`src/rtl/fp_convert_arbiter.sv`:
```
// -----------------------------------------------------------------------------
// fp_convert_arbiter
//
// Shares one fixed-latency float conversion unit among NUM_REQ requesters.
// Requests are granted round-robin, one per cycle. Each issue is tracked by a
// {valid, tag} pipe that runs alongside the unit. Results are captured into a
// DEPTH-entry FIFO. A credit counter stops issue before that FIFO can overflow,
// so stalling the result port never loses a result.
//
// Build option:
//   FPCA_FIXED_PRIORITY_EN - when defined, the lowest-indexed valid requester
//                            always wins and no round-robin pointer exists.
//
// Ports:
//   clk, reset_n   clock, asynchronous active-low reset
//   req_valid      per-requester request valid
//   req_data       packed request words, requester i at [i*IN_W +: IN_W]
//   req_ready      one-hot accept back to the requesters
//   pu_in_valid    issue strobe to the shared unit
//   pu_in_data     word issued to the shared unit (0 when idle)
//   pu_out_data    shared unit result, PIPE_LAT cycles after issue
//   res_valid      result FIFO not empty
//   res_ready      consumer accept
//   res_data       head result word
//   res_tag        requester index owning the head result
//   busy           at least one accepted word not yet consumed
// -----------------------------------------------------------------------------
module fp_convert_arbiter #(
    parameter int MANTISSA_LEN = 23,
    parameter int IN_W         = 32,
    parameter int NUM_REQ      = 4,
    parameter int PIPE_LAT     = 3,
    localparam int FP_W        = MANTISSA_LEN + 9,
    localparam int TAG_W       = (NUM_REQ > 2) ? $clog2(NUM_REQ) : 1,
    localparam int DEPTH       = PIPE_LAT + 2,
    localparam int CNT_W       = $clog2(DEPTH + 1),
    localparam int PTR_W       = $clog2(DEPTH)
) (
    input  logic                    clk,
    input  logic                    reset_n,
    input  logic [NUM_REQ-1:0]      req_valid,
    input  logic [NUM_REQ*IN_W-1:0] req_data,
    output logic [NUM_REQ-1:0]      req_ready,
    output logic                    pu_in_valid,
    output logic [IN_W-1:0]         pu_in_data,
    input  logic [FP_W-1:0]         pu_out_data,
    output logic                    res_valid,
    input  logic                    res_ready,
    output logic [FP_W-1:0]         res_data,
    output logic [TAG_W-1:0]        res_tag,
    output logic                    busy
);

    // FIFO pointer increment with wrap at DEPTH (DEPTH need not be a power of 2)
    function automatic logic [PTR_W-1:0] ptr_inc(input logic [PTR_W-1:0] p);
        return (p == PTR_W'(DEPTH - 1)) ? {PTR_W{1'b0}} : p + PTR_W'(1'b1);
    endfunction

    logic [TAG_W-1:0] grant_s;
    logic             found_s;
    logic             issue_s;
    logic             pop_s;
    logic             push_s;

    logic [CNT_W-1:0] outstanding_r;
    logic             tag_vld_r [PIPE_LAT];
    logic [TAG_W-1:0] tag_r     [PIPE_LAT];
    logic [FP_W-1:0]  fifo_data_r [DEPTH];
    logic [TAG_W-1:0] fifo_tag_r  [DEPTH];
    logic [PTR_W-1:0] wr_ptr_r;
    logic [PTR_W-1:0] rd_ptr_r;
    logic [CNT_W-1:0] count_r;

`ifdef FPCA_FIXED_PRIORITY_EN
    // Grant selection: lowest-indexed valid requester wins
    always_comb begin
        grant_s = {TAG_W{1'b0}};
        found_s = 1'b0;
        for (int k = 0; k < NUM_REQ; k++) begin
            grant_s = (!found_s && req_valid[k]) ? TAG_W'(k) : grant_s;
            found_s = found_s | req_valid[k];
        end
    end
`else
    logic [TAG_W-1:0] rr_ptr_r;

    // Grant selection: first valid requester at or above rr_ptr_r, wrapping
    always_comb begin
        logic [TAG_W:0] cand;
        grant_s = {TAG_W{1'b0}};
        found_s = 1'b0;
        for (int k = 0; k < NUM_REQ; k++) begin
            // one extra bit so the sum cannot alias before the explicit wrap
            cand    = {1'b0, rr_ptr_r} + (TAG_W+1)'(k);
            cand    = (cand >= (TAG_W+1)'(NUM_REQ)) ? cand - (TAG_W+1)'(NUM_REQ) : cand;
            grant_s = (!found_s && req_valid[cand[TAG_W-1:0]]) ? cand[TAG_W-1:0] : grant_s;
            found_s = found_s | req_valid[cand[TAG_W-1:0]];
        end
    end

    // Round-robin pointer: moves past the winner on every issue
    always_ff @(posedge clk or negedge reset_n) begin
        if (!reset_n) begin
            rr_ptr_r <= {TAG_W{1'b0}};
        end else if (issue_s) begin
            rr_ptr_r <= (grant_s == TAG_W'(NUM_REQ - 1)) ? {TAG_W{1'b0}} : grant_s + TAG_W'(1'b1);
        end else begin
            rr_ptr_r <= rr_ptr_r;
        end
    end
`endif

    // Issue only while a FIFO slot is guaranteed for the result
    assign issue_s     = (|req_valid) & (outstanding_r < CNT_W'(DEPTH));
    assign req_ready   = {NUM_REQ{issue_s}} & (NUM_REQ'(1'b1) << grant_s);
    assign pu_in_valid = issue_s;
    assign pu_in_data  = issue_s ? req_data[grant_s*IN_W +: IN_W] : {IN_W{1'b0}};

    assign pop_s  = res_valid & res_ready;
    assign push_s = tag_vld_r[PIPE_LAT-1];

    // Credit counter: words accepted but not yet taken by the consumer
    always_ff @(posedge clk or negedge reset_n) begin
        if (!reset_n) begin
            outstanding_r <= {CNT_W{1'b0}};
        end else begin
            case ({issue_s, pop_s})
                2'b10:   outstanding_r <= outstanding_r + CNT_W'(1'b1);
                2'b01:   outstanding_r <= outstanding_r - CNT_W'(1'b1);
                default: outstanding_r <= outstanding_r;
            endcase
        end
    end

    // Tag pipe: shifts every cycle, mirroring the unit's fixed latency
    always_ff @(posedge clk or negedge reset_n) begin
        if (!reset_n) begin
            for (int i = 0; i < PIPE_LAT; i++) begin
                tag_vld_r[i] <= 1'b0;
                tag_r[i]     <= {TAG_W{1'b0}};
            end
        end else begin
            tag_vld_r[0] <= issue_s;
            tag_r[0]     <= grant_s;
            for (int i = 1; i < PIPE_LAT; i++) begin
                tag_vld_r[i] <= tag_vld_r[i-1];
                tag_r[i]     <= tag_r[i-1];
            end
        end
    end

    // Result FIFO: capture from the unit, pop on consumer handshake
    always_ff @(posedge clk or negedge reset_n) begin
        if (!reset_n) begin
            for (int i = 0; i < DEPTH; i++) begin
                fifo_data_r[i] <= {FP_W{1'b0}};
                fifo_tag_r[i]  <= {TAG_W{1'b0}};
            end
            wr_ptr_r <= {PTR_W{1'b0}};
            rd_ptr_r <= {PTR_W{1'b0}};
            count_r  <= {CNT_W{1'b0}};
        end else begin
            if (push_s) begin
                fifo_data_r[wr_ptr_r] <= pu_out_data;
                fifo_tag_r[wr_ptr_r]  <= tag_r[PIPE_LAT-1];
                wr_ptr_r              <= ptr_inc(wr_ptr_r);
            end else begin
                wr_ptr_r <= wr_ptr_r;
            end
            if (pop_s) begin
                rd_ptr_r <= ptr_inc(rd_ptr_r);
            end else begin
                rd_ptr_r <= rd_ptr_r;
            end
            // a push into an empty FIFO becomes visible only on the next cycle
            case ({push_s, pop_s})
                2'b10:   count_r <= count_r + CNT_W'(1'b1);
                2'b01:   count_r <= count_r - CNT_W'(1'b1);
                default: count_r <= count_r;
            endcase
        end
    end

    // Outputs are taken directly from state registers
    assign res_valid = (count_r != {CNT_W{1'b0}});
    assign res_data  = fifo_data_r[rd_ptr_r];
    assign res_tag   = fifo_tag_r[rd_ptr_r];
    assign busy      = (outstanding_r != {CNT_W{1'b0}});

endmodule
```
`config.mk`:
```
export PLATFORM = ihp-sg13g2
export DESIGN_NAME = fp_convert_arbiter
export DESIGN_NICKNAME = d
export VERILOG_FILES = /design/src/rtl/fp_convert_arbiter.sv
export SDC_FILE = /design/constraint.sdc
export NUM_CORES = 1
export LEC_CHECK = 0
export BUFFER_PORTS_ARGS = -buffer_cell sg13g2_buf_2
export CELL_PAD_IN_SITES_DETAIL_PLACEMENT = 0
export CELL_PAD_IN_SITES_GLOBAL_PLACEMENT = 1
export CORE_MARGIN = 20
export CORE_UTILIZATION = 50
export DETAILED_ROUTE_END_ITERATION = 8
export GPL_TIMING_DRIVEN = 0
export PLACE_DENSITY = 0.95
export SETUP_SLACK_MARGIN = 0.4
export SLEW_MARGIN = 20
export SYNTH_ARGS = -nofsm -noshare
export SYNTH_HDL_FRONTEND = slang
export SYNTH_SLANG_ARGS = --single-unit
```
`constraint.sdc`:
```
create_clock -name clk -period 2.7 [get_ports clk]
set_clock_uncertainty 0.15 [all_clocks]
set_input_delay 0.54 -clock clk [delete_from_list [all_inputs] [get_ports clk]]
set_output_delay 0.54 -clock clk [all_outputs]
set_load 0.01 [all_outputs]
```
==> out/results.ini <==
[sta]
final_hold_viol_count=0
tightestPinTransition_ps=322
fin_crit_sh_pct=87.1
layout_min_cycle_time_ps=2350
slew_violations=0
rsz0062_at_grt=true
max-slew-margin-rel_pct=87.2
max_freq_ghz=0.425
drv_fanout=1
finalSetupViolations=0

[synthesis]
synth_xor_area_share_pct=0.709
synthSimpleGateAreaFrac_pct=8.78
synth_area_per_cell_um2=23.6
syn_area_um2=18400
ys_ff_latch=193
syn-instance-count=780
muxShareOfSynthArea_pct=30.5
ys_types=26
synth_comb_area_leader=multiplexers
synthesis.nets=947
ys_warn_count=1
synth_compound_area_share_pct=3.09
yosysSeqAreaShare_pct=51.3

[global_routing]
grt.total_usage_pct=10.4
antenna_found_initial=0
grt_max_degree=17
grt_overflow_total=0
grt_pass1_wl_mm=64.0
grt_pass1_vias=8304

[floorplanning]
io_pins=240
die_height_um=232
nWellTaps=0
start_util_pct=50.9
die_w_um=232
num_rows=50
core_area_um2=36200
die_area_um2=53800

[power_and_ir_drop]
power_leakage_nw=1010
power.share.clock_pct=17.9
power_density_nw_per_um2=612
vdd_ir_drop_max_mv=12.0
intPower_mw=11.1
swShare_pct=24.3
switchingPower_mw=3.58
power_frac_comb_pct=39.4
p_seq_share_pct=42.8
total_power_mw=14.7

[cells_and_area]
drive_gt1_share_pct=33.2
post-route-util_pct=66.3
syn_to_final_growth_pct=30.3
post_layout_nonfiller_instances=1176
nets=1344
fill_cells=1519
antenna_cells=0
seq_area_um2=9460
multi_input_area_um2=7950
final_area_um2=24000

[placed_design]
dp_hpwl_mm=32.5
place_area_um2=21200
dp_cells=1106
place_congestion=0.656
place.port_buffers=239

[setup_path]
critPathKind=register to primary output
path_max_fanout=6
crit_arrival_ps=1660
cp-start-kind=register
endpoint_kind=primary output
required_ps=2010

[routing]
wl_per_cell_um=36.6
wl_metal4_um=835
route.vias.total=7543
drtPass1Iterations=4
drt_wl_total_mm=43.1
dr.first_iter.drc_count=370
top_layer=Metal4
drt-vias-per-instance=6.41
drc=0
drtAntennaViolNets=0
wl_metal3_mm=20.5
metal2_length_mm=21.8

[hold_path]
hold_class=register to register

[clock_network]
cts_buffer_depth=3
path_clk_slew_ps=30
cts_tree=built
ctsHoldBuffers=0
clock_latency_ps=370
htree_num_levels=5
cts_root_buf=buf_8
cts_buffers=49
clock_sinks=193

[run_status]
status=finished, violations left
violations=max-fanout violations

[run]
max_cap_viol_count=0

-- path summary, 6_finish.rpt --
kind / end / cells past startpoint / start / slack (ps)
setup reg to reg: fifo_data_r[149]$_DFFE_PN0P_ / 8 / wr_ptr_r[0]$_DFFE_PN0P_ / 980
max in group asynchronous: fifo_data_r[56]$_DFFE_PN0P_ / 5 / reset_n / 1110
setup / recovery: pu_in_data[28] / 10 / rr_ptr_r[1]$_DFFE_PN0P_ / 350
hold / removal: tag_r[0]$_DFF_PN0_ / 0 / tag_r[2]$_DFF_PN0_ / 40
min in group asynchronous: fifo_data_r[96]$_DFFE_PN0P_ / 3 / reset_n / 640
hold reg to reg: tag_r[0]$_DFF_PN0_ / 0 / tag_r[2]$_DFF_PN0_ / 40
-- state kept, by name, indices dropped and copies added (netlist names) --
signal         cells
fifo_data_r      160
fifo_tag_r        10
tag_r              6
count_r            3
outstanding_r      3
rd_ptr_r           3
wr_ptr_r           3
rr_ptr_r           2
tag_vld_r          2
push_s             1
-- metrics by stage --
| step | setup WS (ps) | setup TNS, ps | hold WS, ps |
|---|---|---|---|
| 5_1_grt | 265 | 0 | 38.8 |
| 3_3_place_gp | -488 | -81290 | 34.1 |
| 3_5_place_dp | -335 | -1660 | 34.2 |
| 6_report | 349 | 0 | 37.0 |
| 2_1_floorplan | 649 | 0 | 33.6 |
| 4_1_cts | 344 | 0 | 38.9 |
-- synth_stat cells --
cell type / number / share of area (%)
a21o_1: 1 / 0.069
a21oi_1: 6 / 0.30
a221oi_1: 2 / 0.16
a22oi_1: 37 / 2.2
and2_1: 131 / 6.4
and3_1: 4 / 0.28
buf_1: 11 / 0.43
buf_16: 2 / 0.49
buf_2: 31 / 1.5
buf_4: 15 / 1.2
buf_8: 6 / 0.77
dfrbpq_1: 193 / 51
inv_1: 42 / 1.2
mux2_1: 171 / 17
mux4_1: 66 / 14
nand2_1: 15 / 0.59
nand2b_1: 3 / 0.15
nand3_1: 1 / 0.049
nand3b_1: 1 / 0.069
nor2_1: 10 / 0.39
nor2b_1: 7 / 0.34
nor3_1: 3 / 0.15
nor4_2: 1 / 0.12
o21ai_1: 8 / 0.39
or2_1: 4 / 0.20
xnor2_1: 9 / 0.71
-- area by class of cell --
cell class	instances	area share, %
Clock inverter	1	0.0227
Sequential cell	193	39.4
Inverter	42	0.960
Buffer	65	4.10
Clock buffer	49	6.26
Multi-Input combinational cell	480	33.1
Timing Repair Buffer	346	16.1
-- layer usage --
metal | GRT usage, % | vias up
Metal4 | 0.113 | 0
Metal3 | 17.3 | 128
Metal2 | 25.0 | 3607
Metal5 | 0 | -
Metal1 | - | 3808
-- power groups by stage --
stage | registers, mW | logic [mW] | clock network, mW
6_report | 6.28 | 5.79 | 2.63
2_1_floorplan | 6.11 | 3.50 | 0
5_1_grt | 6.38 | 6.15 | 2.74
4_1_cts | 6.28 | 5.63 | 2.63
3_5_place_dp | 6.29 | 4.99 | 0
3_3_place_gp | 6.27 | 4.69 | 0
-- cells in the final DEF, fill, tap and decap left out, types with 2 or more instances in the layout --
| master | n |
|---|---|
| a21oi_1 | 6 |
| buf_4 | 13 |
| and3_1 | 4 |
| buf_16 | 36 |
| o21ai_1 | 8 |
| nor2b_1 | 6 |
| and2_1 | 130 |
| buf_8 | 66 |
| a22oi_1 | 37 |
| mux4_1 | 66 |
| or2_1 | 4 |
| buf_2 | 267 |
| dfrbpq_2 | 4 |
| nand2_1 | 14 |
| xnor2_1 | 9 |
| dfrbpq_1 | 189 |
| buf_1 | 78 |
| inv_1 | 42 |
| mux2_1 | 171 |
| nor2_1 | 10 |
| nand2b_1 | 3 |
| a221oi_1 | 2 |
| nor3_1 | 3 |
-- cells by family after synthesis --
| group | Yosys count |
|---|---|
| buffers and inverters | 107 |
| and+or+nand+nor | 180 |
| AOI/OAI and AO/OA | 54 |
| DFF | 193 |
| muxes | 237 |
| xor gates and xnor gates | 9 |
-- critical path, stage by stage, from the launching register on --
cell and delay (ps):
dfrbpq_2 190, nor2b_2 90, or2_1 100, a221oi_1 150, buf_4 160, buf_16 80
buf_16 70, buf_16 60, buf_16 70, mux4_1 220, buf_2 100
-- repair_timing --
action | CTS | global route
setup buffers | 16 | 4
gates resized for setup | 116 | 24
endpoints found under the setup margin | 70 | 62
pin swaps | 8 | 8
No activity file was read; power rests on OpenSTA's default activity.
